`config.mk`:
```
export PLATFORM = ihp-sg13g2
export DESIGN_NAME = calc2_port_issuer
export DESIGN_NICKNAME = d
export VERILOG_FILES = /design/src/rtl/calc2_pkg.sv /design/src/rtl/calc2_cpl_fifo.sv /design/src/rtl/calc2_port_issuer.sv
export SDC_FILE = /design/constraint.sdc
export NUM_CORES = 1
export LEC_CHECK = 0
export ABC_AREA = 1
export BUFFER_PORTS_ARGS = -buffer_cell sg13g2_buf_4
export CORE_MARGIN = 24
export CORE_UTILIZATION = 50
export DETAILED_ROUTE_END_ITERATION = 8
export PLACE_DENSITY = 0.8
export SYNTH_ARGS = -nofsm -noshare
export SYNTH_HDL_FRONTEND = slang
export SYNTH_HIERARCHICAL = 1
export SYNTH_SLANG_ARGS = --single-unit
```
`constraint.sdc`:
```
create_clock -name c_clk -period 3 [get_ports c_clk]
set_clock_uncertainty 0.2 [all_clocks]
set_input_delay 0.6 -clock c_clk [delete_from_list [all_inputs] [get_ports c_clk]]
set_output_delay 0.6 -clock c_clk [all_outputs]
set_load 0.005 [all_outputs]
```
`src/rtl/calc2_pkg.sv`:
```
// Shared types and widths for the calc2 port issuer and its completion FIFO.
package calc2_pkg;

    localparam int DATA_W = 32;
    localparam int CMD_W  = 4;
    localparam int TAG_W  = 2;

    typedef enum logic [CMD_W-1:0] {
        CMD_NOP = 4'd0,
        CMD_ADD = 4'd1,
        CMD_SUB = 4'd2,
        CMD_SHL = 4'd5,
        CMD_SHR = 4'd6
    } cmd_e;

    typedef enum logic [1:0] {
        RESP_NONE    = 2'd0,
        RESP_OK      = 2'd1,
        RESP_OVF     = 2'd2,
        RESP_INVALID = 2'd3
    } resp_e;

    typedef enum logic [1:0] {
        S_IDLE,
        S_OP1,
        S_OP2
    } issue_state_e;

    typedef struct packed {
        logic [1:0]        resp;
        logic [DATA_W-1:0] data;
        logic [TAG_W-1:0]  tag;
        logic [CMD_W-1:0]  cmd;
    } cpl_t;

    function automatic logic [TAG_W:0] count_ones(input logic [2**TAG_W-1:0] v);
        logic [TAG_W:0] n;
        n = '0;
        for (int i = 0; i < 2**TAG_W; i++)
            n = n + {{TAG_W{1'b0}}, v[i]};
        return n;
    endfunction

endpackage

```
`src/rtl/calc2_cpl_fifo.sv`:
```
// In-order completion queue; storage is registered and the head reads as zero when empty.
module calc2_cpl_fifo import calc2_pkg::*; #(
    parameter int DEPTH_LOG2 = 2
) (
    input  logic clk,
    input  logic reset,
    input  logic push,
    input  cpl_t push_data,
    input  logic pop,
    output logic valid,
    output cpl_t head
);

    localparam int DEPTH = 2**DEPTH_LOG2;

    cpl_t                  mem [DEPTH];
    logic [DEPTH_LOG2-1:0] wr_ptr;
    logic [DEPTH_LOG2-1:0] rd_ptr;
    logic [DEPTH_LOG2:0]   count;
    logic                  do_pop;

    assign valid  = (count != '0);
    assign do_pop = pop && valid;
    assign head   = valid ? mem[rd_ptr] : '0;

    always_ff @(posedge clk) begin
        if (push)
            mem[wr_ptr] <= push_data;
    end

    // Overflow is impossible: every entry holds a distinct allocated tag.
    always_ff @(posedge clk) begin
        if (reset) begin
            wr_ptr <= '0;
            rd_ptr <= '0;
            count  <= '0;
        end else begin
            if (push)
                wr_ptr <= wr_ptr + 1'b1;
            if (do_pop)
                rd_ptr <= rd_ptr + 1'b1;
            case ({push, do_pop})
                2'b10:   count <= count + 1'b1;
                2'b01:   count <= count - 1'b1;
                default: count <= count;
            endcase
        end
    end

endmodule

```
`src/rtl/calc2_port_issuer.sv`:
```
// Tagged request issuer for one calc2 port: two-cycle request serialiser plus in-order completion queue.
// Optional watchdog per tag is enabled with `define CALC2_ISSUE_TIMEOUT_EN.
module calc2_port_issuer import calc2_pkg::*; #(
    parameter int DATA_W = 32,
    parameter int CMD_W  = 4,
    parameter int TAG_W  = 2
`ifdef CALC2_ISSUE_TIMEOUT_EN
    , parameter int TIMEOUT_CYC = 64
`endif
) (
    input  logic              c_clk,
    input  logic              reset,
    input  logic              in_valid,
    output logic              in_ready,
    input  logic [CMD_W-1:0]  in_cmd,
    input  logic [DATA_W-1:0] in_op1,
    input  logic [DATA_W-1:0] in_op2,
    output logic [CMD_W-1:0]  req_cmd_out,
    output logic [DATA_W-1:0] req_data_out,
    output logic [TAG_W-1:0]  req_tag_out,
    input  logic [1:0]        rsp_resp,
    input  logic [DATA_W-1:0] rsp_data,
    input  logic [TAG_W-1:0]  rsp_tag,
    output logic              cpl_valid,
    input  logic              cpl_ready,
    output logic [1:0]        cpl_resp,
    output logic [DATA_W-1:0] cpl_data,
    output logic [TAG_W-1:0]  cpl_tag,
    output logic [CMD_W-1:0]  cpl_cmd,
    output logic [TAG_W:0]    outstanding,
    output logic              spurious_err
);

    localparam int NTAGS = 2**TAG_W;

    issue_state_e      state, state_next;
    logic [NTAGS-1:0]  alloc, responded;
    logic [CMD_W-1:0]  cmd_mem [NTAGS];
    logic [DATA_W-1:0] op2_q;
    logic [TAG_W-1:0]  cur_tag;
    logic [CMD_W-1:0]  req_cmd_next;
    logic [DATA_W-1:0] req_data_next;
    logic [TAG_W-1:0]  req_tag_next;
    logic              have_free;
    logic [TAG_W-1:0]  free_tag;
    logic              accept, pop, rsp_hit, rsp_spur, push, fifo_valid;
    cpl_t              push_data, head;

    always_comb begin
        have_free = 1'b0;
        free_tag  = '0;
        for (int i = NTAGS-1; i >= 0; i--) begin
            if (!alloc[i]) begin
                have_free = 1'b1;
                free_tag  = TAG_W'(i);
            end
        end
    end

    assign in_ready = !reset && (state == S_IDLE || state == S_OP2) && have_free;
    assign accept   = in_valid && in_ready;
    assign pop      = fifo_valid && cpl_ready;
    assign rsp_hit  = (rsp_resp != 2'd0) && alloc[rsp_tag] && !responded[rsp_tag];
    assign rsp_spur = (rsp_resp != 2'd0) && !rsp_hit;

    always_comb begin
        state_next    = S_IDLE;
        req_cmd_next  = '0;
        req_data_next = '0;
        req_tag_next  = '0;
        case (state)
            S_IDLE, S_OP2: begin
                if (accept) begin
                    state_next    = S_OP1;
                    req_cmd_next  = in_cmd;
                    req_data_next = in_op1;
                    req_tag_next  = free_tag;
                end
            end
            S_OP1: begin
                state_next    = S_OP2;
                req_data_next = op2_q;
            end
            default: state_next = S_IDLE;
        endcase
    end

`ifdef CALC2_ISSUE_TIMEOUT_EN
    localparam int TMR_W = $clog2(TIMEOUT_CYC + 1);

    logic [TMR_W-1:0] timer [NTAGS];
    logic [NTAGS-1:0] running;
    logic             to_fire;
    logic [TAG_W-1:0] to_tag;

    // A real response always wins the single push slot; an expired timer simply waits.
    always_comb begin
        to_fire = 1'b0;
        to_tag  = '0;
        for (int i = NTAGS-1; i >= 0; i--) begin
            if (!rsp_hit && running[i] && alloc[i] && !responded[i] &&
                timer[i] >= TMR_W'(TIMEOUT_CYC - 1)) begin
                to_fire = 1'b1;
                to_tag  = TAG_W'(i);
            end
        end
    end

    always_ff @(posedge c_clk) begin
        if (reset) begin
            running <= '0;
            for (int i = 0; i < NTAGS; i++)
                timer[i] <= '0;
        end else begin
            for (int i = 0; i < NTAGS; i++)
                if (running[i] && !responded[i] && timer[i] < TMR_W'(TIMEOUT_CYC - 1))
                    timer[i] <= timer[i] + 1'b1;
            if (state == S_OP2) begin
                running[cur_tag] <= 1'b1;
                timer[cur_tag]   <= TMR_W'(1);
            end
            if (accept)
                running[free_tag] <= 1'b0;
        end
    end
`endif

    always_comb begin
        push           = rsp_hit;
        push_data      = '0;
        push_data.resp = rsp_resp;
        push_data.data = rsp_data;
        push_data.tag  = rsp_tag;
        push_data.cmd  = cmd_mem[rsp_tag];
`ifdef CALC2_ISSUE_TIMEOUT_EN
        if (to_fire) begin
            push           = 1'b1;
            push_data.resp = RESP_INVALID;
            push_data.data = '0;
            push_data.tag  = to_tag;
            push_data.cmd  = cmd_mem[to_tag];
        end
`endif
    end

    // Tags return to the pool only when their completion is consumed.
    always_ff @(posedge c_clk) begin
        if (reset) begin
            state        <= S_IDLE;
            req_cmd_out  <= '0;
            req_data_out <= '0;
            req_tag_out  <= '0;
            alloc        <= '0;
            responded    <= '0;
            op2_q        <= '0;
            cur_tag      <= '0;
            spurious_err <= 1'b0;
        end else begin
            state        <= state_next;
            req_cmd_out  <= req_cmd_next;
            req_data_out <= req_data_next;
            req_tag_out  <= req_tag_next;
            if (accept) begin
                alloc[free_tag]     <= 1'b1;
                responded[free_tag] <= 1'b0;
                cmd_mem[free_tag]   <= in_cmd;
                op2_q               <= in_op2;
                cur_tag             <= free_tag;
            end
            if (pop)
                alloc[head.tag] <= 1'b0;
            if (rsp_hit)
                responded[rsp_tag] <= 1'b1;
`ifdef CALC2_ISSUE_TIMEOUT_EN
            if (to_fire)
                responded[to_tag] <= 1'b1;
`endif
            if (rsp_spur)
                spurious_err <= 1'b1;
        end
    end

    calc2_cpl_fifo #(.DEPTH_LOG2(TAG_W)) u_cpl_fifo (
        .clk       (c_clk),
        .reset     (reset),
        .push      (push),
        .push_data (push_data),
        .pop       (pop),
        .valid     (fifo_valid),
        .head      (head)
    );

    assign cpl_valid   = fifo_valid;
    assign cpl_resp    = head.resp;
    assign cpl_data    = head.data;
    assign cpl_tag     = head.tag;
    assign cpl_cmd     = head.cmd;
    assign outstanding = count_ones(alloc);

endmodule

```
== Word level (Yosys, flattened, before mapping) ==
Memories as Yosys holds them, arrays and structs flattened. A register that Yosys moved wholly into a read port is not among the register bits.
Index checks and enable logic that the tools add are counted.

* Add/sub/neg operators: 7
* Magnitude comparators: 6
* Equal/unequal tests: 4
* Mux-type cells: 37
* Bitwise logic cells: 8
* Reductions and logical operators: 21

{| class="wikitable"
|+ Operators with widths
! cell !! number
|-
| one-hot mux 32 bit (2 select lines) || 1
|-
| 2-to-1 mux 40 bit || 1
|-
| 2-to-1 mux 32 bit || 1
|-
| 2-to-1 mux 4 bit || 6
|-
| 2-to-1 mux 1 bit || 15
|-
| 2-to-1 mux 2 bit || 6
|-
| logical AND 1 bit || 11
|-
| < comparator 2 x 3 -> 1 bit, second input constant || 3
|-
| bitwise AND 4 bit || 2
|-
| NOT 4 bit || 2
|-
| bitwise OR 4 bit || 2
|-
| demux 1 bit (select 2 bit) || 3
|-
| >= comparator 2 x 1 -> 1 bit, second input constant || 3
|-
| one-hot mux 3 bit (2 select lines) || 1
|-
| adder 2 x 1 -> 2 bit, second input constant || 2
|-
| binary-select mux 1 bit (select 2 bit) || 2
|-
| equality test 2 x 1 -> 1 bit, second input constant || 2
|-
| equality test 2 bit, second input constant || 2
|-
| one-hot mux 2 bit (2 select lines) || 1
|-
| nonzero test 2 bit || 2
|-
| adder 2 x 1 -> 3 bit || 1
|-
| adder 3 x 1 -> 3 bit || 1
|-
| adder 3 x 1 -> 3 bit, second input constant || 1
|-
| logical NOT 1 bit || 3
|-
| other kinds (8) || 9
|}

* Bits in registers: 88
* Memory bits (writable): 176
* Bits of input ports: 108
* Logic and storage cells: 96
* Memories kept: 2

{| class="wikitable"
|+ Memories
! memory !! depth !! width !! read ports !! clocked after memory_dff !! wr ports !! line !! source
|-
| u_cpl_fifo.mem || 4 || 40 || 1 || 1 || 1 || calc2_cpl_fifo.sv:16 || <nowiki>cpl_t mem [DEPTH];</nowiki>
|-
| cmd_mem || 4 || 4 || 1 || 0 || 1 || calc2_port_issuer.sv:38 || <nowiki>logic [CMD_W-1:0] cmd_mem [NTAGS];</nowiki>
|}

== Logic depth before layout (Yosys ltp) ==
Gate-level depths: netlist (run 1).

* Depth in word-level cells: 14
* Mapped depth: 14

== Hierarchy ==
Netlist (run 1), hierarchy kept.

{| class="wikitable"
|+ By module, submodules not included
! module !! times used !! cells an instance !! area an instance (µm²) !! seq. area each (µm²)
|-
| calc2_cpl_fifo || 1 || 928 || 14518.8 || 8279.1
|-
| calc2_port_issuer || 1 || 418 || 7486.0 || 4751.9
|}

== Worst setup path before layout (run 1) ==
Ideal clock, no wire load.

* Path kind: input port to flip-flop
* From: input port rsp_tag[0]
* To: memory u_cpl_fifo/mem[0][0] (netlist bit)
* Setup time: 128 ps
* Arrival: 1548 ps
* Required time: 2672 ps
* Setup slack: 1124 ps
* Cell stages on the path: 13
* Path through: inv_1 > nor2_2 > nand2_1 > nand2_1 > nor2_1 > nand2_1 > inv_1 > inv_1 > nor2_1 > nand2_1 > buf_4 > buf_2 > o21ai_1

* Word-level cells in the longest chain between the ends: 6
* Elaborated cells between the ends (all ways): 10
* Those cells by class: mux: 6; reduce/logical: 3; memory: 1

{| class="wikitable"
|+ Ends and longest elaborated chain
! what !! line !! source
|-
| start, declared || calc2_port_issuer.sv:23 || <nowiki>input logic [TAG_W-1:0] rsp_tag,</nowiki>
|-
| binary-select mux 1 bit (select 2 bit) || calc2_port_issuer.sv:63 || <nowiki>assign rsp_hit = (rsp_resp != 2'd0) && alloc[rsp_tag] && !responded[rsp_tag];</nowiki>
|-
| 2-to-1 mux 1 bit (not written as such) || calc2_port_issuer.sv:63 ||
|-
| logical AND 1 bit / logical NOT 1 bit (equally long branches) || calc2_port_issuer.sv:63 ||
|-
| logical AND 1 bit * || calc2_port_issuer.sv:63 ||
|-
| named net push || calc2_port_issuer.sv:46 || <nowiki>logic accept, pop, rsp_hit, rsp_spur, push, fifo_valid;</nowiki>
|-
| 2-to-1 mux 1 bit * || calc2_cpl_fifo.sv:27 || <nowiki>if (push)</nowiki>
|-
| 2-to-1 mux 1 bit (not written as such) * || calc2_cpl_fifo.sv:28 || <nowiki>mem[wr_ptr] <= push_data;</nowiki>
|-
| end, declared || calc2_cpl_fifo.sv:16 ||
|}

Mark *: on every way through the listed nets, which the timed path passes. The rest lies on a longest branch. The select of a mux whose other input is x is not followed.

==> results of run 1 <==
-- registers in the layout, indices dropped and copies added, names as in the netlist, named ones only --
name	cells
u_cpl_fifo/mem	160
cmd_mem	16
op2_q	32
alloc	4
u_cpl_fifo/count	3
u_cpl_fifo/rd_ptr	2
responded	4
req_tag_out	2
spurious_err	1
req_cmd_out	4
state	2
u_cpl_fifo/wr_ptr	2
req_data_out	32
-- layout by cell type, fill, tap and decap left out --
| cell | count |
|---|---|
| a21oi_1 | 136 |
| a221oi_1 | 1 |
| a22oi_1 | 5 |
| and2_1 | 1 |
| buf_1 | 116 |
| buf_16 | 41 |
| buf_2 | 5 |
| buf_4 | 194 |
| buf_8 | 9 |
| dfrbpq_1 | 266 |
| inv_1 | 139 |
| inv_2 | 1 |
| inv_8 | 1 |
| nand2_1 | 239 |
| nand2_2 | 2 |
| nand2b_1 | 80 |
| nand3_1 | 54 |
| nand4_1 | 3 |
| nor2_1 | 35 |
| nor2_2 | 6 |
| nor2b_1 | 2 |
| nor2b_2 | 1 |
| nor3_1 | 7 |
| nor3_2 | 1 |
| o21ai_1 | 273 |
| or2_1 | 1 |
| tiehi | 266 |
| xnor2_1 | 4 |
-- area by class of cell --
cell class,count,area [µm²]
Fill cell,2082,14000
Multi-Input combinational cell,851,7290
Inverter,141,782
Tie cell,266,1930
Timing Repair Buffer,315,3700
Clock buffer,50,2070
Sequential cell,266,13000
-- critical path: stages, from the launching register on --
cell      delay [ps]
dfrbpq_1         260
inv_1            190
buf_1            190
buf_1            170
buf_1            150
a21oi_1           90
o21ai_1           60
a21oi_1          120
buf_4            130
-- metal layers --
| layer | vias to the layer above | track usage [%] |
|---|---|---|
| Metal1 | 5421 | - |
| Metal2 | 4538 | 22.4 |
| Metal3 | 256 | 14.9 |
| Metal4 | 3 | 0 |
| Metal5 | - | 0 |
-- worst paths after layout --
check	endpoint	slack, ps	cells after the start
max reg2reg	u_cpl_fifo/mem[2][24]$_DFFE_PP_	950	13
min reg2reg	u_cpl_fifo/mem[1][29]$_DFFE_PP_	80	2
min	u_cpl_fifo/mem[1][29]$_DFFE_PP_	80	2
max	cpl_data[24]	530	8
-- power by group through the flow --
stage | combinational, mW | clock, mW | sequential, mW
floorplan | 0.622 | 0 | 5.47
global placement | 1.04 | 0 | 5.50
detailed placement | 1.07 | 0 | 5.52
CTS | 1.08 | 3.29 | 5.48
global route | 1.22 | 3.41 | 5.51
finish | 1.08 | 3.26 | 5.48
-- logic make-up after synthesis --
kind of cell / count (synthesis) / synth area share [%]
AOI/OAI and AO/OA: 415 / 17.2
xor gates and xnor gates: 4 / 0.264
buffers and inverters: 227 / 7.59
DFF: 266 / 59.2
other: 2 / 0.0660
and+or+nand+nor: 432 / 15.7
-- per-stage QoR --
| stage | area [µm²] | setup WS (ps) | util, % |
|---|---|---|---|
| finish | 28800 | 531 | 67.3 |
| global route | 28800 | 363 | 67.3 |
| CTS | 28800 | 535 | 67.3 |
| detailed placement | 26700 | 458 | 62.4 |
| global placement | 26700 | 589 | 62.4 |
| floorplan | 23900 | 1120 | - |
==> impl_metrics.env, run 1 <==
export IMPL_clock_power_share_pct=33.2
export IMPL_metal4WireLength_um=1210
export IMPL_cts_buffers=43
export IMPL_final_nets=1992
export IMPL_rsz0062_at_grt="false"
export IMPL_synth_seq_area_share_pct=59.2
export IMPL_gr_usage_all_layers_pct=9.14
export IMPL_routedLengthmetal2_um=24000
export IMPL_grt_max_degree=9
export IMPL_seqPwrFrac_pct=55.8
export IMPL_antenna_found_initial=0
export IMPL_drt_iter0_drc=559
export IMPL_clock_insertion_delay_at_the_later_pin_of_the_skew_report_ps=300
export IMPL_route_metal3_wl_um=20800
export IMPL_yosysMostFrequentCell="o21ai_1"
export IMPL_p_switching_mw=1.78
export IMPL_clkSinkCount=266
export IMPL_fp_dieArea_um2=66500
export IMPL_post_cts_resize_count=0
export IMPL_diodes=0
export IMPL_netlist_area_leader_share_pct=59.2
export IMPL_power_switching_share_pct=18.1
export IMPL_setup_tns_ps=0
export IMPL_remaining_drc_errors=0
export IMPL_grt_pass1_vias=10431
export IMPL_cell_types_with_the_highest_counts_after_synthesis="o21ai_1, dfrbpq_1, nand2_1"
export IMPL_p_leak_nw=1070
export IMPL_initial_utilization_pct=51.4
export IMPL_tightest_slew_ps=509
export IMPL_worstSetupPathType="flip-flop to primary output"
export IMPL_drive_gt1_share_pct=13.8
export IMPL_gr_total_overflow=0
export IMPL_power_report_internal_total_mw=8.04
export IMPL_path_max_fanout=8
export IMPL_rows=54
export IMPL_route_vias_total=10218
export IMPL_htree_num_levels=3
export IMPL_worst_ep_required_time_ps=2200
export IMPL_cts_setup_buffers=0
export IMPL_fin_hold_ws_ps=84.1
export IMPL_post_drt_wl_per_cell_um=24.3
export IMPL_period_share_pct=82.3
export IMPL_routed_via_density=5.41
export IMPL_finalMaxSlewViolations=0
export IMPL_drt_pre_antenna_iters=5
export IMPL_numPlacedInstances=1839
export IMPL_power_combinational_fraction_pct=11.0
export IMPL_ctsRootBufferMaster="buf_8"
export IMPL_design_power_total_mw=9.83
export IMPL_yosys_area_top_type="dfrbpq_1"
export IMPL_fanout_violations=0
export IMPL_ys_flop_type="dfrbpq_1"
export IMPL_timing_final_setup_violations=0
export IMPL_worstSetupStartpointType="flip-flop"
export IMPL_run_status="complete, no violations"
export IMPL_synthTopCellsByArea="dfrbpq_1, o21ai_1, nand2_1"
export IMPL_number_of_synthesis_warnings=4
export IMPL_maxCapViolCount=0
export IMPL_cts_buffer_depth=3
export IMPL_core_region_area_um2=42800
export IMPL_hold_path_startpoint="u_cpl_fifo/mem[1][29]$_DFFE_PP_"
export IMPL_stdcell_count=1889
export IMPL_gp_congestion=0.585
export IMPL_die_width_um=258
export IMPL_cts_reportedPaths_clkPinSlew_ps=30
export IMPL_maxSlewHeadroom_pct=79.7
export IMPL_finalHoldViolCount=0
export IMPL_synth_area_um2=22000
export IMPL_areaGrowthSynthToFinish_pct=30.9
export IMPL_power_density_nw_per_um2=341
export IMPL_port_buffer_count=191
export IMPL_topRoutingLayerUsed="Metal5"
export IMPL_post_route_min_period_ps=2470
export IMPL_arrival_ps=1670
export IMPL_sort_of_element_at_the_end_of_the_critical_path="primary output"
export IMPL_io_pins=192
export IMPL_vdd_ir_drop_max_mv=5.77
export IMPL_cts_tree="done"
export IMPL_global_route_wire_length_before_repair_um=71200
export IMPL_worst_reg2reg_startpoint="alloc[2]$_SDFF_PP0_"
export IMPL_tapCellCount=0
export IMPL_cts_hold_buffers=0
export IMPL_post_synth_num_cell_types=27
export IMPL_aggregate_routed_wire_length_um=46000
export IMPL_dp_hpwl_um=36100
export IMPL_synth_avg_cell_area_um2=16.3
export IMPL_maxClockFrequency_mhz=405
export IMPL_drt_antenna_violating_nets=0
export IMPL_worstHoldPathType="flip-flop to flip-flop"
export IMPL_synthCells=1346
export IMPL_die_height_um=258
export IMPL_flop_and_latch_count_out_of_synthesis=266
(Power assumes the default switching activity.)
==> run 2: changes to the inputs <==
Clock period 3 ns to 2.3 ns, I/O delays scaled along.
==> run 2 against run 1 <==
Effect of this change: sequential cell count unchanged; via count down 0.64%; sequential power up 30%; final cell count up 0.85%; global-route usage down 0.18 points; critical path type unchanged; largest cell class unchanged.
==> impl_metrics.env, run 2 (synthesized netlist as in run 1, its figures left out) <==
export IMPL_largest_register="u_cpl_fifo/mem"
export IMPL_worst_reg2reg_startpoint="alloc[0]$_SDFF_PP0_"
export IMPL_fp_dieArea_um2=66500
export IMPL_cts_hold_buffers=0
export IMPL_cts_buffer_depth=3
export IMPL_initial_utilization_pct=51.4
export IMPL_stdcell_count=1905
export IMPL_power_switching_share_pct=18.1
export IMPL_seqPwrFrac_pct=55.7
export IMPL_io_pins=192
export IMPL_p_leak_nw=1060
export IMPL_setup_tns_ps=0
export IMPL_worstSetupPathType="flip-flop to primary output"
export IMPL_path_max_fanout=8
export IMPL_cp_slowest_cell="buf_1"
export IMPL_worstSetupPathDepth=7
export IMPL_diodes=0
export IMPL_worst_path_dominant_cell_family="buffers and inverters"
export IMPL_layout_cells_most_common="o21ai_1"
export IMPL_areaGrowthSynthToFinish_pct=32.0
export IMPL_timing_final_setup_violations=0
export IMPL_final_nets=2008
export IMPL_maxClockFrequency_mhz=470
export IMPL_gp_congestion=0.591
export IMPL_core_region_area_um2=42800
export IMPL_finalHoldViolCount=0
export IMPL_cts_setup_buffers=0
export IMPL_worst_ep_required_time_ps=1640
export IMPL_aggregate_routed_wire_length_um=45400
export IMPL_drt_antenna_violating_nets=0
export IMPL_tightest_slew_ps=336
export IMPL_drive_gt1_share_pct=14.8
export IMPL_largest_register_ff_count=160
export IMPL_ctsRootBufferMaster="buf_8"
export IMPL_post_cts_resize_count=0
export IMPL_antenna_found_initial=0
export IMPL_hold_path_startpoint="u_cpl_fifo/mem[1][34]$_DFFE_PP_"
export IMPL_timing_reg2reg_worst_path_depth=12
export IMPL_p_switching_mw=2.32
export IMPL_fanout_violations=0
export IMPL_tapCellCount=0
export IMPL_maxSlewHeadroom_pct=86.6
export IMPL_cts_reportedPaths_clkPinSlew_ps=20
export IMPL_ff2ff_setup_slack_ps=340
export IMPL_die_height_um=258
export IMPL_run_status="complete, no violations"
export IMPL_htree_num_levels=3
export IMPL_grt_max_degree=9
export IMPL_cp_common_cell="buf_1"
export IMPL_largest_registers="u_cpl_fifo/mem: 160 flops, op2_q: 32 flops, req_data_out: 32 flops"
export IMPL_vdd_ir_drop_max_mv=8.36
export IMPL_sort_of_element_at_the_end_of_the_critical_path="primary output"
export IMPL_finalMaxSlewViolations=0
export IMPL_cts_buffers=43
export IMPL_dp_hpwl_um=35700
export IMPL_gr_total_overflow=0
export IMPL_routed_via_density=5.33
export IMPL_post_route_min_period_ps=2130
export IMPL_power_report_internal_total_mw=10.5
export IMPL_worstSetupStartpointType="flip-flop"
export IMPL_most_common_layout_cells="o21ai_1, dfrbpq_1, tiehi, nand2_1, buf_4"
export IMPL_crit_path_max_incr_delay_ps=250
export IMPL_post_drt_wl_per_cell_um=23.8
export IMPL_remaining_drc_errors=0
export IMPL_rsz0062_at_grt="false"
export IMPL_drt_pre_antenna_iters=5
export IMPL_worstHoldPathType="flip-flop to flip-flop"
export IMPL_clock_insertion_delay_at_the_later_pin_of_the_skew_report_ps=300
export IMPL_cp_cell_sequence="buf_1 > buf_1 > buf_1 > nand2b_1 > nand3_1 > a21oi_1 > buf_4"
export IMPL_die_width_um=258
export IMPL_cts_tree="done"
export IMPL_rows=54
export IMPL_fillerInstances=2063
export IMPL_power_density_nw_per_um2=442
export IMPL_gr_usage_all_layers_pct=8.96
export IMPL_route_vias_total=10153
export IMPL_clock_power_share_pct=33.2
export IMPL_global_route_wire_length_before_repair_um=70300
export IMPL_maxCapViolCount=0
export IMPL_period_share_pct=92.5
export IMPL_power_combinational_fraction_pct=11.1
export IMPL_arrival_ps=1470
export IMPL_grt_pass1_vias=10403
export IMPL_clkSinkCount=266
export IMPL_path_buf_inv=4
export IMPL_design_power_total_mw=12.8
export IMPL_hold_path_cell_count=2
export IMPL_final_core_utilization_pct=67.8
export IMPL_port_buffer_count=191
export IMPL_drt_iter0_drc=679
export IMPL_numPlacedInstances=1855
## run 2: changes by cell type in the layout (fill, tap and decap cells not counted)
| cell | previous run | this run |
|---|---|---|
| buf_8 | 9 | 12 |
| buf_1 | 116 | 112 |
| buf_2 | 5 | 15 |
| buf_4 | 194 | 201 |
## run 2: layout make-up
| cell class | instances | area [µm²] | area share, % |
|---|---|---|---|
| Multi-Input combinational cell | 851 | 7290 | 25.1 |
| Timing Repair Buffer | 331 | 3940 | 13.6 |
| Tie cell | 266 | 1930 | 6.65 |
| Sequential cell | 266 | 13000 | 44.9 |
| Inverter | 141 | 782 | 2.69 |
| Clock buffer | 50 | 2070 | 7.13 |
## run 2: metal layers
metal	vias to the layer above	wire, µm	track usage (%)
Metal1	5457	-	-
Metal2	4544	24100	21.9
Metal3	152	20400	14.5
Metal4	0	878	0.0984
Metal5	-	0	0
## run 2: worst reg2reg max path: stages, from the launching register on
cell and delay [ps]:
dfrbpq_1 230, inv_1 90, nor3_1 110, nor2_1 60, nand2_1 90, nand2_1 100, inv_1 110, nand2_1 90
inv_1 70, nand2_1 260, buf_4 170, buf_2 120, o21ai_1 110
## run 2: final timing paths
| kind | end |
|---|---|
| min | u_cpl_fifo/mem[1][34]$_DFFE_PP_ |
| min reg2reg | u_cpl_fifo/mem[1][34]$_DFFE_PP_ |
| max reg2reg | u_cpl_fifo/mem[3][29]$_DFFE_PP_ |
| max | cpl_cmd[3] |
## run 2: power by group through the flow
stage	clock network, mW	logic [mW]	registers [mW]
global placement	0	1.36	7.18
detailed placement	0	1.41	7.19
finish	4.26	1.43	7.14
floorplan	0	0.811	7.13
CTS	4.30	1.43	7.14
global route	4.47	1.59	7.18
## run 2: stage by stage
| stage | area [µm²] | hold WS (ps) | setup WS, ps |
|---|---|---|---|
| after floorplan | 23900 | 65.7 | 564 |
| after detailed placement | 27000 | 79.4 | 46.2 |
| after global placement | 27000 | 75.1 | 138 |
| after CTS | 29000 | 87.2 | 150 |
| after global routing | 29000 | 93.0 | 18.9 |
| final | 29000 | 83.7 | 172 |
==> run 3: changes to the inputs <==
Settings changed: ABC_CLOCK_PERIOD_IN_PS set to 2700, CTS_BUF_LIST set to sg13g2_buf_8.
Clock period 2.3 ns to 2.7 ns, I/O delays scaled along.
==> run 3 against run 2 <==
Effect of this change: die area unchanged; global-route usage is 0.13 points lower; first-iteration DRC count is 20% lower; setup slack better by 250 ps; non-clock buffer count shrank 2; critical path type is now primary input to flip-flop.
==> impl_metrics.env, run 3 (synthesized netlist as in run 1, its figures left out) <==
export IMPL_run_status="complete, no violations"
export IMPL_sort_of_element_at_the_end_of_the_critical_path="flip-flop"
export IMPL_clock_insertion_delay_at_the_later_pin_of_the_skew_report_ps=280
export IMPL_gr_total_overflow=0
export IMPL_drt_iter0_drc=540
export IMPL_cts_reportedPaths_clkPinSlew_ps=30
export IMPL_die_height_um=258
export IMPL_port_buffer_count=191
export IMPL_placed_cell_area_um2=26900
export IMPL_register_area_um2=13000
export IMPL_drt_pre_antenna_iters=5
export IMPL_cts_setup_buffers=0
export IMPL_rows=54
export IMPL_tapCellCount=0
export IMPL_grt_pass1_vias=10319
export IMPL_initial_utilization_pct=51.4
export IMPL_finalHoldViolCount=0
export IMPL_largest_registers="u_cpl_fifo/mem: 160 flops, op2_q: 32 flops, req_data_out: 32 flops"
export IMPL_cts_hold_buffers=0
export IMPL_maxSlewHeadroom_pct=80.4
export IMPL_worst_setup_path_startpoint="rsp_tag[0]"
export IMPL_fin_hold_ws_ps=86.3
export IMPL_worstHoldPathType="flip-flop to flip-flop"
export IMPL_dp_hpwl_um=35800
export IMPL_antenna_found_initial=0
export IMPL_setup_ws_ps=422
export IMPL_rsz0062_at_grt="false"
export IMPL_ctsRootBufferMaster="buf_8"
export IMPL_cts_tree="done"
export IMPL_design_power_total_mw=9.58
export IMPL_global_route_wire_length_before_repair_um=68900
export IMPL_gp_congestion=0.583
export IMPL_post_drt_wl_per_cell_um=23.4
export IMPL_areaGrowthSynthToFinish_pct=27.4
export IMPL_vdd_ir_drop_max_mv=8.48
export IMPL_io_pins=192
export IMPL_die_width_um=258
export IMPL_core_region_area_um2=42800
export IMPL_fanout_violations=0
export IMPL_remaining_drc_errors=0
export IMPL_diodes=0
export IMPL_preCtsSetupSlack_ps=92.3
export IMPL_most_common_layout_cells="o21ai_1, dfrbpq_1, tiehi, nand2_1, buf_4"
export IMPL_ff2ff_setup_slack_ps=590
export IMPL_finalMaxSlewViolations=0
export IMPL_htree_num_levels=3
export IMPL_setup_tns_ps=0
export IMPL_layout_cells_most_common="o21ai_1"
export IMPL_arrival_ps=2220
export IMPL_gr_usage_all_layers_pct=8.82
export IMPL_worst_ep_required_time_ps=2640
export IMPL_layout_cell_area_non_filler_um2=28000
export IMPL_drive_gt1_share_pct=14.0
export IMPL_p_leak_nw=1090
export IMPL_route_vias_total=10028
export IMPL_timing_rr_end="u_cpl_fifo/mem[2][34]$_DFFE_PP_"
export IMPL_path_max_fanout=8
export IMPL_period_share_pct=84.4
export IMPL_fillerInstances=2145
export IMPL_power_density_nw_per_um2=342
export IMPL_drt_antenna_violating_nets=0
export IMPL_cts_buffer_depth=3
export IMPL_largest_register="u_cpl_fifo/mem"
export IMPL_timing_reg2reg_worst_path_depth=15
export IMPL_timing_final_setup_violations=0
export IMPL_final_nets=2006
export IMPL_tightest_slew_ps=493
export IMPL_worstSetupPathType="primary input to flip-flop"
export IMPL_clkSinkCount=266
export IMPL_largest_register_ff_count=160
export IMPL_grt_max_degree=9
export IMPL_maxClockFrequency_mhz=439
export IMPL_routed_via_density=5.27
export IMPL_crit_path_end="u_cpl_fifo/mem[2][34]$_DFFE_PP_"
export IMPL_worstSetupStartpointType="primary input"
export IMPL_worst_reg2reg_startpoint="alloc[2]$_SDFF_PP0_"
export IMPL_area_of_combinational_cells_with_multiple_inputs_um2=7290
export IMPL_post_route_min_period_ps=2280
export IMPL_cts_buffers=43
export IMPL_maxCapViolCount=0
export IMPL_aggregate_routed_wire_length_um=44600
export IMPL_post_cts_resize_count=0
export IMPL_fp_dieArea_um2=66500
run 3: cell count changes in the layout (fill, tap and decap cells not counted):
cell    previous run  this run
buf_8             12        49
buf_1            112       124
inv_4              0         1
inv_1            139       140
buf_16            41         0
buf_2             15         9
buf_4            201       196
run 3: area by class of cell:
| cell class | instances | share of cell area, % |
|---|---|---|
| clock inverter | 2 | 0.0583 |
| sequential | 266 | 46.5 |
| inverter | 141 | 2.79 |
| timing repair buffer | 329 | 13.7 |
| tie | 266 | 6.89 |
| clock buffer | 49 | 4.12 |
| multi-input combinational | 851 | 26.0 |
run 3: metrics by stage:
step	utilization, %	instances
5_1_grt	65.5	1904
2_1_floorplan	-	1610
3_5_place_dp	62.7	1853
4_1_cts	65.5	1904
6_report	65.5	1904
3_3_place_gp	62.7	1851
run 3: worst min path at each step:
stage,from,end,depth (start not counted)
after detailed placement,u_cpl_fifo/mem[0][15]$_DFFE_PP_,u_cpl_fifo/mem[0][15]$_DFFE_PP_,2
after global routing,u_cpl_fifo/mem[0][38]$_DFFE_PP_,u_cpl_fifo/mem[0][38]$_DFFE_PP_,2
after floorplan,u_cpl_fifo/mem[0][0]$_DFFE_PP_,u_cpl_fifo/mem[0][0]$_DFFE_PP_,2
final,u_cpl_fifo/mem[0][25]$_DFFE_PP_,u_cpl_fifo/mem[0][25]$_DFFE_PP_,2
after CTS,u_cpl_fifo/mem[0][10]$_DFFE_PP_,u_cpl_fifo/mem[0][10]$_DFFE_PP_,2
after global placement,u_cpl_fifo/mem[0][20]$_DFFE_PP_,u_cpl_fifo/mem[0][20]$_DFFE_PP_,2
run 3: metal layers:
metal,vias up,GRT usage [%],wire (µm)
Metal4,4,0.223,1110
Metal3,174,14.6,20300
Metal5,-,0,7
Metal1,5455,-,-
Metal2,4395,21.1,23200
run 3: worst max-delay path: stages:
cell,delay (ps)
buf_4,70
inv_1,60
nor2_2,80
nand2_1,50
nand2_1,50
nor2_1,160
nand2_1,110
inv_1,110
inv_1,90
nor2_1,90
nand2_1,140
buf_4,140
buf_4,80
buf_1,110
buf_1,150
buf_1,90
o21ai_1,90
run 3: where the power goes:
| group | switching (mW) | internal [mW] |
|---|---|---|
| Combinational | 0.622 | 0.558 |
| Clock | 0.992 | 1.34 |
| Sequential | 0.139 | 5.93 |
| Total | 1.75 | 7.83 |
